**src/rtl/drive_arbiter.sv**
```systemverilog
`default_nettype none
// ============================================================================
// Module   : drive_arbiter
// Purpose  : Chooses the rover drive command from either the IR remote
//            (manual) or the vision classifier (autonomous). It sequences
//            mode changes, debounces the vision direction, stops the motors
//            when a manual command is not refreshed (dead-man), and runs a
//            rotate-left search pattern when the target is lost.
// Ports    : clk_50     in   system clock, 50 MHz
//            resend     in   synchronous active-high reset
//            ir_cmd     in   [2:0] decoded IR command, sampled on a press
//            ir_toggle  in   inverts once per new IR press
//            vis_dir    in   [2:0] classifier direction (values > 4 mean 0)
//            vis_valid  in   orange target detected
//            fast       in   mic speed request (used in AUTO only)
//            motor_cmd  out  [2:0] 0 stop, 1 fwd, 2 back, 3 left, 4 right
//            speed_sel  out  1 = fast
//            mode       out  [1:0] 00 STOP, 01 MANUAL, 10 AUTO, 11 SEARCH
//            cmd_strobe out  one-cycle pulse when motor_cmd changes value
// Options  : DRIVE_ARB_SEARCH_EN - when defined, target loss enters the
//            SEARCH mode; otherwise target loss only stops the motors and
//            the block stays in AUTO.
// Revision : 1.0 - initial release
// ============================================================================
module drive_arbiter #(
  parameter int DEBOUNCE_CYC    = 250000,
  parameter int LOST_CYC        = 25000000,
  parameter int SEARCH_CYC      = 250000000,
  parameter int MANUAL_HOLD_CYC = 50000000
) (
  input  logic       clk_50,
  input  logic       resend,
  input  logic [2:0] ir_cmd,
  input  logic       ir_toggle,
  input  logic [2:0] vis_dir,
  input  logic       vis_valid,
  input  logic       fast,
  output logic [2:0] motor_cmd,
  output logic       speed_sel,
  output logic [1:0] mode,
  output logic       cmd_strobe
);

  // One counter width sized for the largest interval.
  localparam int c_max_a   = (DEBOUNCE_CYC > LOST_CYC) ? DEBOUNCE_CYC : LOST_CYC;
  localparam int c_max_b   = (SEARCH_CYC > MANUAL_HOLD_CYC) ? SEARCH_CYC : MANUAL_HOLD_CYC;
  localparam int c_max_cyc = (c_max_a > c_max_b) ? c_max_a : c_max_b;
  localparam int CW        = $clog2(c_max_cyc + 1);

  localparam logic [CW-1:0] c_one      = CW'(1);
  localparam logic [CW-1:0] c_sat      = '1;
  localparam logic [CW-1:0] c_deb_lim  = CW'(DEBOUNCE_CYC);
  localparam logic [CW-1:0] c_lost_lim = CW'(LOST_CYC);
  localparam logic [CW-1:0] c_hold_lim = CW'(MANUAL_HOLD_CYC);
`ifdef DRIVE_ARB_SEARCH_EN
  localparam logic [CW-1:0] c_search_lim = CW'(SEARCH_CYC);
`endif

  typedef enum logic [1:0] {
    MODE_STOP   = 2'b00,
    MODE_MANUAL = 2'b01,
    MODE_AUTO   = 2'b10,
    MODE_SEARCH = 2'b11
  } mode_t;

  mode_t         mode_q, mode_d;
  logic [2:0]    motor_q, motor_d;
  logic          speed_q, speed_d;
  logic          strobe_q, strobe_d;
  logic          toggle_q;
  logic [2:0]    cand_q, cand_d;
  logic [CW-1:0] deb_q, deb_d;
  logic [CW-1:0] lost_q, lost_d;
  logic [CW-1:0] hold_q, hold_d;
`ifdef DRIVE_ARB_SEARCH_EN
  logic [CW-1:0] search_q, search_d;
  logic [CW-1:0] w_search_inc;
`endif

  logic          w_press;
  logic [2:0]    w_vis_n;
  logic [CW-1:0] w_deb_inc;
  logic [CW-1:0] w_lost_inc;
  logic [CW-1:0] w_hold_inc;

  function automatic logic [CW-1:0] sat_inc(input logic [CW-1:0] x);
    return (x == c_sat) ? x : x + c_one;
  endfunction

  assign w_press    = (ir_toggle != toggle_q);
  assign w_vis_n    = (vis_dir > 3'd4) ? 3'd0 : vis_dir;
  assign w_deb_inc  = sat_inc(deb_q);
  assign w_lost_inc = sat_inc(lost_q);
  assign w_hold_inc = sat_inc(hold_q);
`ifdef DRIVE_ARB_SEARCH_EN
  assign w_search_inc = sat_inc(search_q);
`endif

  always_comb begin
    mode_d  = mode_q;
    motor_d = motor_q;
    cand_d  = cand_q;
    deb_d   = deb_q;
    lost_d  = lost_q;
    hold_d  = hold_q;
`ifdef DRIVE_ARB_SEARCH_EN
    search_d = search_q;
`endif

    // An accepted IR press overrides whatever the current mode would do.
    if (w_press && (ir_cmd != 3'd7)) begin
      case (ir_cmd)
        3'd1, 3'd2, 3'd3, 3'd4: begin
          mode_d  = MODE_MANUAL;
          motor_d = ir_cmd;
          hold_d  = '0;
        end
        3'd5: begin
          mode_d  = MODE_AUTO;
          motor_d = 3'd0;
          cand_d  = 3'd0;
          deb_d   = '0;
          lost_d  = '0;
        end
        default: begin
          mode_d  = MODE_STOP;
          motor_d = 3'd0;
        end
      endcase
    end else begin
      case (mode_q)
        MODE_STOP: begin
          motor_d = 3'd0;
        end
        MODE_MANUAL: begin
          hold_d = w_hold_inc;
          if (w_hold_inc >= c_hold_lim) begin
            motor_d = 3'd0;
          end
        end
        MODE_AUTO: begin
          if (!vis_valid) begin
            lost_d = w_lost_inc;
            deb_d  = '0;
            if (w_lost_inc >= c_lost_lim) begin
`ifdef DRIVE_ARB_SEARCH_EN
              mode_d   = MODE_SEARCH;
              motor_d  = 3'd3;
              search_d = '0;
`else
              motor_d = 3'd0;
`endif
            end else if (deb_q >= c_deb_lim) begin
              motor_d = cand_q;
            end
          end else begin
            lost_d = '0;
            // A new direction becomes the candidate and counts as its
            // first stable cycle.
            if (w_vis_n == cand_q) begin
              deb_d = w_deb_inc;
            end else begin
              cand_d = w_vis_n;
              deb_d  = c_one;
            end
            if (deb_q >= c_deb_lim) begin
              motor_d = cand_q;
            end
          end
        end
`ifdef DRIVE_ARB_SEARCH_EN
        MODE_SEARCH: begin
          if (vis_valid) begin
            mode_d  = MODE_AUTO;
            motor_d = 3'd0;
            cand_d  = 3'd0;
            deb_d   = '0;
            lost_d  = '0;
          end else begin
            search_d = w_search_inc;
            if (w_search_inc >= c_search_lim) begin
              mode_d  = MODE_STOP;
              motor_d = 3'd0;
            end else begin
              motor_d = 3'd3;
            end
          end
        end
`endif
        default: begin
          mode_d  = MODE_STOP;
          motor_d = 3'd0;
        end
      endcase
    end

    speed_d  = (mode_d == MODE_AUTO) ? fast : 1'b0;
    strobe_d = (motor_d != motor_q);
  end

  always_ff @(posedge clk_50) begin
    // toggle_q tracks ir_toggle even in reset so no press appears on release.
    toggle_q <= ir_toggle;
    if (resend) begin
      mode_q   <= MODE_STOP;
      motor_q  <= 3'd0;
      speed_q  <= 1'b0;
      strobe_q <= 1'b0;
      cand_q   <= 3'd0;
      deb_q    <= '0;
      lost_q   <= '0;
      hold_q   <= '0;
`ifdef DRIVE_ARB_SEARCH_EN
      search_q <= '0;
`endif
    end else begin
      mode_q   <= mode_d;
      motor_q  <= motor_d;
      speed_q  <= speed_d;
      strobe_q <= strobe_d;
      cand_q   <= cand_d;
      deb_q    <= deb_d;
      lost_q   <= lost_d;
      hold_q   <= hold_d;
`ifdef DRIVE_ARB_SEARCH_EN
      search_q <= search_d;
`endif
    end
  end

  assign motor_cmd  = motor_q;
  assign speed_sel  = speed_q;
  assign mode       = mode_q;
  assign cmd_strobe = strobe_q;

endmodule
`default_nettype wire

```
**config.mk**
```make
export PLATFORM = ihp-sg13g2
export DESIGN_NAME = drive_arbiter
export DESIGN_NICKNAME = d
export VERILOG_FILES = /design/src/rtl/drive_arbiter.sv
export SDC_FILE = /design/constraint.sdc
export NUM_CORES = 1
export LEC_CHECK = 0
export ABC_AREA = 1
export BUFFER_PORTS_ARGS = -buffer_cell sg13g2_buf_2
export CORE_ASPECT_RATIO = 1.4
export CORE_MARGIN = 20
export CORE_UTILIZATION = 55
export CTS_BUF_LIST = sg13g2_buf_8
export DETAILED_ROUTE_END_ITERATION = 8
export PLACE_DENSITY = 0.79
export SYNTH_ARGS = -nofsm -noshare
export SYNTH_HDL_FRONTEND = slang
export SYNTH_SLANG_ARGS = --single-unit
```
**constraint.sdc**
```tcl
create_clock -name clk_50 -period 3.1 [get_ports clk_50]
set_clock_uncertainty 0.2 [all_clocks]
set_input_delay 0.31 -clock clk_50 [delete_from_list [all_inputs] [get_ports clk_50]]
set_output_delay 0.31 -clock clk_50 [all_outputs]
set_load 0.005 [all_outputs]
```
* Word-level counts from Yosys, hierarchy flattened
Cells that the tools add are included.
** Word-level totals
- Bits in registers :: 95
- Input port bits :: 11
- Output and inout port bits :: 7
- Logic and storage cells :: 78
** Operators by class
- $add $sub $neg :: 3
- Magnitude comparators :: 4
- Equality and inequality tests :: 19
- Multiplexer cells :: 30
- Bitwise logic cells :: 1
- Reduce and logical (&&, ||, !) cells :: 12
** Operators with widths (number)
- two-way mux 28 bit :: 14
- adder 28 x 1 -> 28 bit, second input constant :: 3
- == test 28 bit, second input constant :: 3
- two-way mux 3 bit :: 12
- >= comparator 28 x 18 -> 1 bit, second input constant :: 1
- >= comparator 28 x 25 -> 1 bit, second input constant :: 1
- >= comparator 28 x 26 -> 1 bit, second input constant :: 1
- == test 3 x 2 -> 1 bit, second input constant :: 2
- == test 3 bit, second input constant :: 2
- case mux 3 bit (2 select lines) :: 1
- nonzero test 2 bit :: 3
- == test 2 bit, second input constant :: 2
- two-way mux 2 bit :: 2
- != test 2 x 1 -> 1 bit, second input constant :: 2
- != test 4 bit, second input constant :: 1
- case mux 2 bit (2 select lines) :: 1
- AND reduction 2 bit :: 2
- AND reduction 4 bit :: 1
- OR reduction 4 bit :: 1
- == test 3 x 1 -> 1 bit, second input constant :: 1
- == test 3 bit :: 1
- greater-than comparator 3 bit, second input constant :: 1
- != test 3 bit :: 1
- != test 3 bit, second input constant :: 1
- other kinds (9) :: 9

* Depth between registers and ports, before layout
Gate-level depths: netlist of run 1.
- Depth after elaboration :: 8
- Depth in mapped cells :: 32
- Depth with buffers taken out :: 31

* Least setup slack after synthesis of run 1
OpenSTA, ideal clock, no wires.
- Kind :: reg2reg
- Start :: register hold_q[0]
- End :: register strobe_q (netlist: cmd_strobe)
- Setup time :: 124 ps
- Data arrival time :: 2771 ps
- Data required time :: 2776 ps
- Slack :: 5 ps
- Cell stages (with the launch flop) :: 27
- Path buffers :: 2
- Period minus slack after synthesis :: 3095 ps
- Cell sequence :: dfrbpq_1 nand3_1 nor2b_2 nand4_1 nor2_2 nand2_2 nor2_2 nand3_1 nor3_2 nand4_1 nor3_2 nand3_1 nor3_2 nand3_1 buf_4 buf_16 o21ai_1 nand3_1 nor3_2 nand2_1 nand2_1 nand2_2 nand3_1 nand4_1 nand2_2 nor2_2 a21oi_2
** Between the ends
- Longest elaborated chain between the ends :: 7
- Elaborated cells between the ends (all ways) :: 8
- Classes of those cells :: add/sub: 1; order compare: 1; eq/ne: 2; mux: 4
** RTL lines
- start: declaration :: RTL line 74 : logic [CW-1:0] hold_q, hold_d;
- start signal: assignment :: RTL line 224 : hold_q <= hold_d;
- adder 28 x 1 -> 28 bit or == test 28 bit (tied branches) :: RTL line 87 : return (x == c_sat) ? x : x + c_one;
- two-way mux 28 bit (*) :: RTL line 87
- >= comparator 28 x 26 -> 1 bit (*) :: RTL line 137 : if (w_hold_inc >= c_hold_lim) begin
- two-way mux 3 bit (*) :: RTL line 137
- case mux 3 bit (2 select lines) (*) :: RTL line 131 : case (mode_q)
- two-way mux 3 bit (*) :: RTL line 111 : if (w_press && (ir_cmd != 3'd7)) begin
- != test 3 bit (*) :: RTL line 198 : strobe_d = (motor_d != motor_q);
- end signal: assignment :: RTL line 220 : strobe_q <= strobe_d;
- end: declaration :: RTL line 69 : logic strobe_q, strobe_d;
Every way passes the cells marked *; elsewhere a longest branch is shown, timed or not.
A chain may end at the register's enable or synchronous reset.

* Worst setup path in the final report of run 1
Ends and elaborated chain as after synthesis.

==> impl_metrics.py, run 1 <==
metrics = {
    "run_status": {
        "outcome": "finished with violations",
        "violations": "fanout limit",
    },
    "synthesis": {
        "syn_inst": 741,
        "yosysSeqAreaShare_pct": 45.5,
        "synth_top_area_cell": "dfrbpq_1",
        "yosys-top-cells-area": "dfrbpq_1 45%, nand2_1 9.0%, a21oi_1 8.6%",
        "ys.warnings.count": 1,
        "synth-seq-cells": 95,
        "syn_avg_cell_area_um2": 13.8,
        "syn_area_um2": 10200,
        "synth_top_area_share_pct": 45.5,
        "ys_types": 32,
    },
    "setup_path": {
        "crit_path_start_kind": "flop",
        "cp_top_family": "simple AND/OR/NAND/NOR gates",
        "critical-path-top-cell-by-count": "nand3_1",
        "endpoint_kind": "flop",
        "worstPathArrival_ps": 2950,
        "criticalPathCategory": "reg -> reg",
        "path_buf_inv": 1,
        "max_stage_delay_ps": 200,
        "cp_slowest_cell": "dfrbpq_2",
        "required_ps": 3000,
        "crit_path_max_fanout": 8,
    },
    "final_layout": {
        "nets": 939,
        "fillers": 872,
        "diodes": 0,
        "register_area_um2": 4670,
        "utilization_pct": 67.0,
        "final_area_um2": 11900,
        "area_growth_pct": 16.5,
        "drive_gt1_share_pct": 11.2,
        "multi_input_area_um2": 4830,
    },
    "global_route": {
        "grt_overflow": 0,
        "grt_pass1_vias": 4834,
        "antenna_found_initial": 0,
        "gr-usage-all-layers_pct": 7.57,
        "grt_pass1_wl_um": 28100,
        "grt_max_degree": 17,
    },
    "timing": {
        "drv_slew": 0,
        "worstMarginPinSlew_ps": 332,
        "period_needed_ps": 3040,
        "rsz0062_at_grt": "true",
        "period_share_pct": 98.2,
        "maxSlewHeadroom_pct": 86.8,
        "worst_slack_ps": 56.9,
        "max_freq_mhz": 329,
        "setup_viol": 0,
        "drv_fanout": 1,
        "hold_viol_final": 0,
    },
    "cts": {
        "tritoncts": "built",
        "htreeDepth": 4,
        "cts_buffers": 17,
        "cts.root.buffer_cell": "buf_8",
        "clk_latency_ps": 230,
        "cts_max_path_buffers": 2,
        "cts.sinks": 95,
        "path_clk_slew_ps": 30,
    },
    "drt": {
        "avgRoutedWirePerCell_um": 18.8,
        "vias_per_cell": 5.79,
        "remaining_drc_errors": 0,
        "firstDrtPassIters": 5,
        "ant_nets": 0,
        "wirelength_um": 17400,
        "vias": 5365,
        "drtIter0Drc": 368,
    },
    "floorplanning": {
        "core-area_um2": 17800,
        "start_util_pct": 57.5,
        "die_area_um2": 31300,
        "taps": 0,
        "pin_count": 18,
        "die_x_um": 155,
        "row_count": 41,
        "die_h_um": 201,
    },
    "placement": {
        "placed_cell_area_um2": 11200,
        "dp_hpwl_um": 13400,
        "port_buffers": 17,
        "pre_cts_ws_ps": -140,
        "gp_congestion": 0.505,
    },
    "power_and_ir_drop": {
        "power.leakage_nw": 420,
        "powerDensity_nw_per_um2": 210,
        "power_mw": 2.50,
        "vdd_drop_max_mv": 3.32,
    },
    "min_path": {
        "hp-class": "in -> reg",
    },
    "job": {
        "maxCapViolCount": 0,
    },
}
synthesized netlist by cell type:
library cell	count
a221oi_1	2
o21ai_1	52
nand2b_1	6
nand3_1	28
and3_1	3
tiehi	1
dfrbpq_1	95
buf_1	24
nor2b_2	2
a21oi_2	1
nor2b_1	8
buf_16	1
inv_1	93
nor4_1	3
inv_2	1
nand4_1	13
buf_8	1
a21oi_1	97
xor2_1	8
nor3_2	10
xnor2_1	21
buf_4	2
nand3b_1	1
nor2_1	63
nor2_2	6
nand2_1	127
nor3_1	33
or2_2	1
and2_1	9
nand2_2	19
a21o_1	9
nand2b_2	1
cells by family after synthesis:
logic type,count (synthesis),share of synthesized area (%)
flops,95,45.5
other cells,1,0.0709
buf+inv,122,7.68
xor+xnor,29,4.11
compound gates,161,14.8
simple gates,333,27.9
worst paths after layout:
check / from / endpoint / slack (ps) / depth (start not counted)
setup / recovery: hold_q[0] / cmd_strobe / 60 / 25
hold / removal: fast / speed_sel / 30 / 2
setup reg to reg: hold_q[0] / cmd_strobe / 60 / 25
hold reg to reg: deb_q[1] / deb_q[1] / 90 / 2
per-stage QoR:
stage / instances / hold WS, ps / setup TNS, ps
after floorplan: 835 / 64.4 / 0
after global placement: 879 / 75.7 / 0
after detailed placement: 879 / 84.4 / -147
after CTS: 901 / 19.7 / 0
after global routing: 927 / 14.9 / -452
final: 927 / 33.8 / 0
layout make-up:
| type | instances | area share, % |
|---|---|---|
| multi-input cells | 523 | 40.5 |
| clock inverters | 1 | 0.0457 |
| tie cells | 95 | 5.78 |
| repair buffers | 102 | 6.79 |
| clock buffers | 17 | 3.36 |
| flip-flops and latches | 95 | 39.2 |
| inverters | 94 | 4.35 |
layout by cell type, fill, tap and decap left out, types with 28 or more instances in the layout:
| cell type | netlist | routed |
|---|---|---|
| a21oi_1 | 97 | 97 |
| nand3_1 | 28 | 28 |
| buf_1 | 24 | 77 |
| dfrbpq_1 | 95 | 87 |
| tiehi | 1 | 95 |
| nor3_1 | 33 | 32 |
| nand2_1 | 127 | 121 |
| inv_1 | 93 | 91 |
| nor2_1 | 63 | 59 |
| o21ai_1 | 52 | 52 |
sequential cells by signal (all words and copies together), names as in the netlist:
| name | flops |
|---|---|
| mode | 2 |
| cmd_strobe | 1 |
| cand_q | 3 |
| deb_q | 28 |
| hold_q | 28 |
| lost_q | 28 |
| motor_cmd | 3 |
| toggle_q | 1 |
| speed_sel | 1 |
worst register-to-register path: stages (launching register included):
cell,delay (ps)
dfrbpq_2,200
nand3_1,100
nor2b_2,80
nand4_1,150
nor2_2,120
nand2_2,80
nor2_2,90
nand3_1,130
nor3_2,120
nand4_1,150
nor3_2,120
nand3_1,140
nor3_2,160
nand3_1,100
buf_4,110
o21ai_1,70
nand3_1,120
nor3_2,120
nand2_2,70
nand2_2,40
nand2_2,50
nand3_1,80
nand4_1,150
nand2_2,60
nor2_2,40
a21oi_2,60
report_power, final:
part           internal (mW)  switching [mW]  total, mW
Combinational         0.0353          0.0914      0.127
Clock                  0.400           0.290      0.690
Sequential              1.68         0.00688       1.68
Total                   2.11           0.388       2.50
what timing repair did:
item,in CTS,in global routing
endpoints found under the setup margin,3,35
setup buffers,3,26
endpoints found under the hold margin,1,0
hold buffers,1,0
resized for setup,0,27
pin swaps,2,17
layer usage:
layer	track usage [%]	routed length (µm)	vias to the layer above
Metal1	-	-	2770
Metal2	22.1	10200	2391
Metal3	9.54	6190	201
Metal4	0.374	1000	3
Metal5	0	6	-
Power figures use the tool's default switching activity.
==> inputs of run 2 (changes only) <==
- RECOVER_POWER: unset -> 50
==> run 2 against run 1 <==
Against the previous run:
- the flow still finishes with violations (fanout limit)
- routed wire length hardly changed
- critical path depth stayed put
- sequential cell count stayed put
- first-iteration DRC count is 7.3% lower
- sequential share of layout area hardly changed
==> impl_metrics.py, run 2 (synthesis results as in run 1) <==
metrics = {
    "drt": {
        "ant_nets": 0,
        "avgRoutedWirePerCell_um": 18.8,
        "drtIter0Drc": 341,
        "wl_metal2_um": 10200,
        "firstDrtPassIters": 5,
        "vias_per_cell": 5.78,
        "dr_wl_metal4_um": 1010,
        "vias": 5356,
        "wirelength_um": 17400,
        "remaining_drc_errors": 0,
        "dr_wl_metal3_um": 6220,
    },
    "power_and_ir_drop": {
        "power.leakage_nw": 419,
        "clkPwrFrac_pct": 27.6,
        "power.share.switching_pct": 15.5,
        "combPwrFrac_pct": 5.0,
        "powerDensity_nw_per_um2": 210,
        "power_frac_seq_pct": 67.3,
        "power_mw": 2.50,
        "vdd_drop_max_mv": 3.31,
        "power.net_switching_mw": 0.388,
        "p_int_mw": 2.11,
    },
    "job": {
        "maxCapViolCount": 0,
    },
    "timing": {
        "worst_slack_ps": 66.6,
        "setup_viol": 0,
        "drv_slew": 0,
        "rsz0062_at_grt": "true",
        "maxSlewHeadroom_pct": 86.8,
        "max_freq_mhz": 330,
        "period_share_pct": 97.9,
        "period_needed_ps": 3030,
        "hold_viol_final": 0,
        "drv_fanout": 1,
        "worstMarginPinSlew_ps": 331,
    },
    "setup_path": {
        "path_buf_inv": 1,
        "criticalPathCategory": "reg -> reg",
        "max_stage_delay_ps": 200,
        "crit_path_start_kind": "flop",
        "cp_slowest_cell": "dfrbpq_2",
        "critical-path-top-cell-by-count": "nand3_1",
        "required_ps": 3000,
        "worstPathArrival_ps": 2940,
        "cp_top_family": "simple AND/OR/NAND/NOR gates",
        "endpoint_kind": "flop",
        "crit_path_max_fanout": 8,
    },
    "floorplanning": {
        "die_h_um": 201,
        "pin_count": 18,
        "start_util_pct": 57.5,
        "die_x_um": 155,
        "core-area_um2": 17800,
        "row_count": 41,
        "die_area_um2": 31300,
        "taps": 0,
    },
    "final_layout": {
        "final_cell_mix": "121 x nand2_1, 97 x a21oi_1, 95 x tiehi",
        "final_common_cell": "nand2_1",
        "nets": 939,
        "register_area_um2": 4670,
        "fillers": 877,
        "top_regs": "deb_q x28, hold_q x28, lost_q x28",
        "final_area_um2": 11900,
        "multi_input_area_um2": 4830,
        "drive_gt1_share_pct": 10.5,
        "diodes": 0,
        "area_growth_pct": 16.4,
        "final_cell_count_no_fill": 927,
    },
    "placement": {
        "dp_hpwl_um": 13400,
        "pre_cts_ws_ps": -140,
        "placed_cell_area_um2": 11200,
        "dp.cells": 879,
        "port_buffers": 17,
        "gp_congestion": 0.505,
    },
    "global_route": {
        "grt_pass1_wl_um": 28100,
        "antenna_found_initial": 0,
        "gr-usage-all-layers_pct": 7.57,
        "grt_max_degree": 17,
        "grt_pass1_vias": 4834,
        "grt_overflow": 0,
    },
    "run_status": {
        "violations": "fanout limit",
        "outcome": "finished with violations",
    },
    "min_path": {
        "hp-class": "in -> reg",
    },
    "cts": {
        "cts.root.buffer_cell": "buf_8",
        "cts_buffers": 17,
        "tritoncts": "built",
        "cts.sinks": 95,
        "clk_latency_ps": 230,
        "htreeDepth": 4,
        "path_clk_slew_ps": 30,
        "cts_max_path_buffers": 2,
    },
}
## run 2: what timing repair did
item / CTS / global route
gates resized for setup: 0 / 27
endpoints found under the hold margin: 1 / 0
setup buffers: 3 / 26
pin swaps: 2 / 17
hold buffers: 1 / 0
endpoints found under the setup margin: 3 / 35
## run 2: area by class of cell
class | instances | share of cell area (%)
Clock buffer | 17 | 3.37
Multi-Input combinational cell | 523 | 40.5
Timing Repair Buffer | 102 | 6.69
Sequential cell | 95 | 39.2
Clock inverter | 1 | 0.0457
Inverter | 94 | 4.36
Tie cell | 95 | 5.79
## run 2: per-layer routing
metal | GRT usage, % | share of wire, % | vias up
Metal5 | 0 | 0 | -
Metal4 | 0.374 | 5.8 | 0
Metal3 | 9.54 | 36 | 195
Metal2 | 22.1 | 58 | 2390
Metal1 | - | - | 2771
## run 2: worst register-to-register path: cells and delay by family (launching register included)
family / cells / stage delay [ps]
buffers and inverters: 1 / 110
AOI/OAI and AO/OA: 2 / 130
and+or+nand+nor: 22 / 2260
DFF: 1 / 200
## run 2: stage by stage
step / hold WS, ps / utilization (%) / TNS [ps]
floorplan: 64.4 / - / 0
global placement: 75.7 / 63.0 / 0
detailed placement: 84.4 / 63.0 / -147
CTS: 19.7 / 65.5 / 0
global route: 14.9 / 67.0 / -452
finish: 34.1 / 67.0 / 0
## run 2: final timing paths
check	startpoint	endpoint	slack, ps	cells past startpoint
max reg2reg	hold_q[0]	cmd_strobe	70	25
max	hold_q[0]	cmd_strobe	70	25
min reg2reg	deb_q[1]	deb_q[1]	90	2
min	fast	speed_sel	30	2
## run 2: power groups by stage
stage	Clock (mW)	Combinational (mW)	Sequential, mW
floorplan	0	0.0800	1.70
global placement	0	0.117	1.70
detailed placement	0	0.120	1.70
CTS	0.708	0.122	1.68
global route	0.748	0.141	1.68
finish	0.690	0.126	1.68
==> inputs of run 3 (changes only) <==
- PLACE_DENSITY: 0.79 -> 0.89
==> run 3 against run 2 <==
Against the previous run:
- the run still ends with fanout limit unresolved
- core utilization up 0.59 points
- critical path depth up 2
- sequential cell count unchanged
- die area unchanged
- via count down 2.4%
- clock-buffer cell count unchanged
- largest power group unchanged
- highest routed layer is now Metal5
==> impl_metrics.py, run 3 (synthesis results as in run 1) <==
metrics = {
    "cts": {
        "cts.sinks": 95,
        "cts_max_path_buffers": 2,
        "cts_buffers": 17,
        "tritoncts": "built",
        "clk_latency_ps": 230,
        "htreeDepth": 4,
        "path_clk_slew_ps": 30,
        "cts.root.buffer_cell": "buf_8",
    },
    "floorplanning": {
        "die_x_um": 155,
        "die_area_um2": 31300,
        "pin_count": 18,
        "die_h_um": 201,
        "core-area_um2": 17800,
        "start_util_pct": 57.5,
        "row_count": 41,
        "taps": 0,
    },
    "job": {
        "maxCapViolCount": 0,
    },
    "setup_path": {
        "rrSetupSlack_ps": 120,
        "max_stage_delay_ps": 200,
        "criticalPathCategory": "reg -> reg",
        "worstPathArrival_ps": 2880,
        "crit_path_max_fanout": 6,
        "endpoint_kind": "flop",
        "required_ps": 3000,
        "crit_path_start_kind": "flop",
        "cp_slowest_cell": "dfrbpq_2",
    },
    "final_layout": {
        "multi_input_area_um2": 4860,
        "final_cell_mix": "118 x nand2_1, 95 x tiehi, 93 x a21oi_1",
        "final_cell_count_no_fill": 936,
        "diodes": 0,
        "drive_gt1_share_pct": 11.1,
        "final_common_cell": "nand2_1",
        "fillers": 870,
        "nets": 948,
        "register_area_um2": 4670,
        "area_growth_pct": 17.4,
        "top_regs": "deb_q x28, hold_q x28, lost_q x28",
    },
    "timing": {
        "period_needed_ps": 2980,
        "hold_viol_final": 0,
        "max_freq_mhz": 336,
        "drv_slew": 0,
        "drv_fanout": 1,
        "fin_setup_tns_ps": 0,
        "setup_viol": 0,
        "worstMarginPinSlew_ps": 334,
        "period_share_pct": 96.0,
        "maxSlewHeadroom_pct": 86.7,
        "rsz0062_at_grt": "true",
    },
    "min_path": {
        "hp-class": "in -> reg",
    },
    "drt": {
        "vias": 5229,
        "avgRoutedWirePerCell_um": 18.3,
        "wl_metal2_um": 9850,
        "dr_wl_metal3_um": 6020,
        "ant_nets": 0,
        "remaining_drc_errors": 0,
        "firstDrtPassIters": 4,
        "dr_wl_metal4_um": 1260,
        "drtIter0Drc": 298,
        "vias_per_cell": 5.59,
        "wirelength_um": 17200,
    },
    "power_and_ir_drop": {
        "vdd_drop_max_mv": 2.94,
        "powerDensity_nw_per_um2": 208,
        "power.leakage_nw": 416,
        "power_mw": 2.50,
    },
    "placement": {
        "port_buffers": 17,
        "dp.cells": 881,
        "dp_hpwl_um": 12700,
        "gp_congestion": 0.474,
    },
    "global_route": {
        "gr-usage-all-layers_pct": 7.67,
        "grt_max_degree": 17,
        "grt_pass1_vias": 4894,
        "grt_overflow": 0,
        "antenna_found_initial": 0,
        "grt_pass1_wl_um": 28100,
    },
    "run_status": {
        "violations": "fanout limit",
        "outcome": "finished with violations",
    },
}
-- run 3: worst paths after layout --
| check | to | start | cells after the start |
|---|---|---|---|
| setup / recovery | cmd_strobe | hold_q[0] | 27 |
| hold / removal | deb_q[25] | resend | 2 |
| setup reg to reg | cmd_strobe | hold_q[0] | 27 |
| hold reg to reg | deb_q[12] | deb_q[12] | 2 |
-- run 3: report_power, final --
part	switching [mW]	internal [mW]
logic	0.0919	0.0354
registers	0.00706	1.68
clock network	0.288	0.400
total	0.387	2.11
-- run 3: cell type report --
type | instances | share of cell area [%]
Multi-Input combinational cell | 523 | 40.4
Clock buffer | 17 | 3.34
Tie cell | 95 | 5.74
Clock inverter | 1 | 0.0453
Timing Repair Buffer | 111 | 7.30
Inverter | 94 | 4.31
Sequential cell | 95 | 38.9
-- run 3: stage by stage --
step	area, µm²	hold slack [ps]	setup WS (ps)	utilization [%]
after floorplan	10900	64.4	4.70	-
after global placement	11200	75.5	95.3	63.2
after detailed placement	11200	80.7	9.51	63.2
after CTS	11800	18.0	10.1	66.3
after global routing	12000	36.6	-202	67.6
final	12000	53.9	123	67.6
-- run 3: timing repair --
action                                  4_1_cts  5_1_grt
hold buffers                                  1        1
pin swaps                                     1       13
hold endpoints to repair                      1        1
setup buffers                                18       22
endpoints found under the setup margin        1       34
resized for setup                             0       28
-- run 3: critical path, delay by kind of cell, from the launching register on --
| family | cells | cell delay [ps] |
|---|---|---|
| buf+inv | 1 | 120 |
| compound gates | 2 | 120 |
| flops | 1 | 200 |
| simple gates | 24 | 2230 |
-- run 3: layer usage --
metal   global-route usage [%]  vias up  part of all wire, %
Metal5                       0        -                 0.18
Metal4                   0.254        4                  7.3
Metal3                    9.85      209                   35
Metal2                    22.2     2222                   57
Metal1                       -     2794                    -
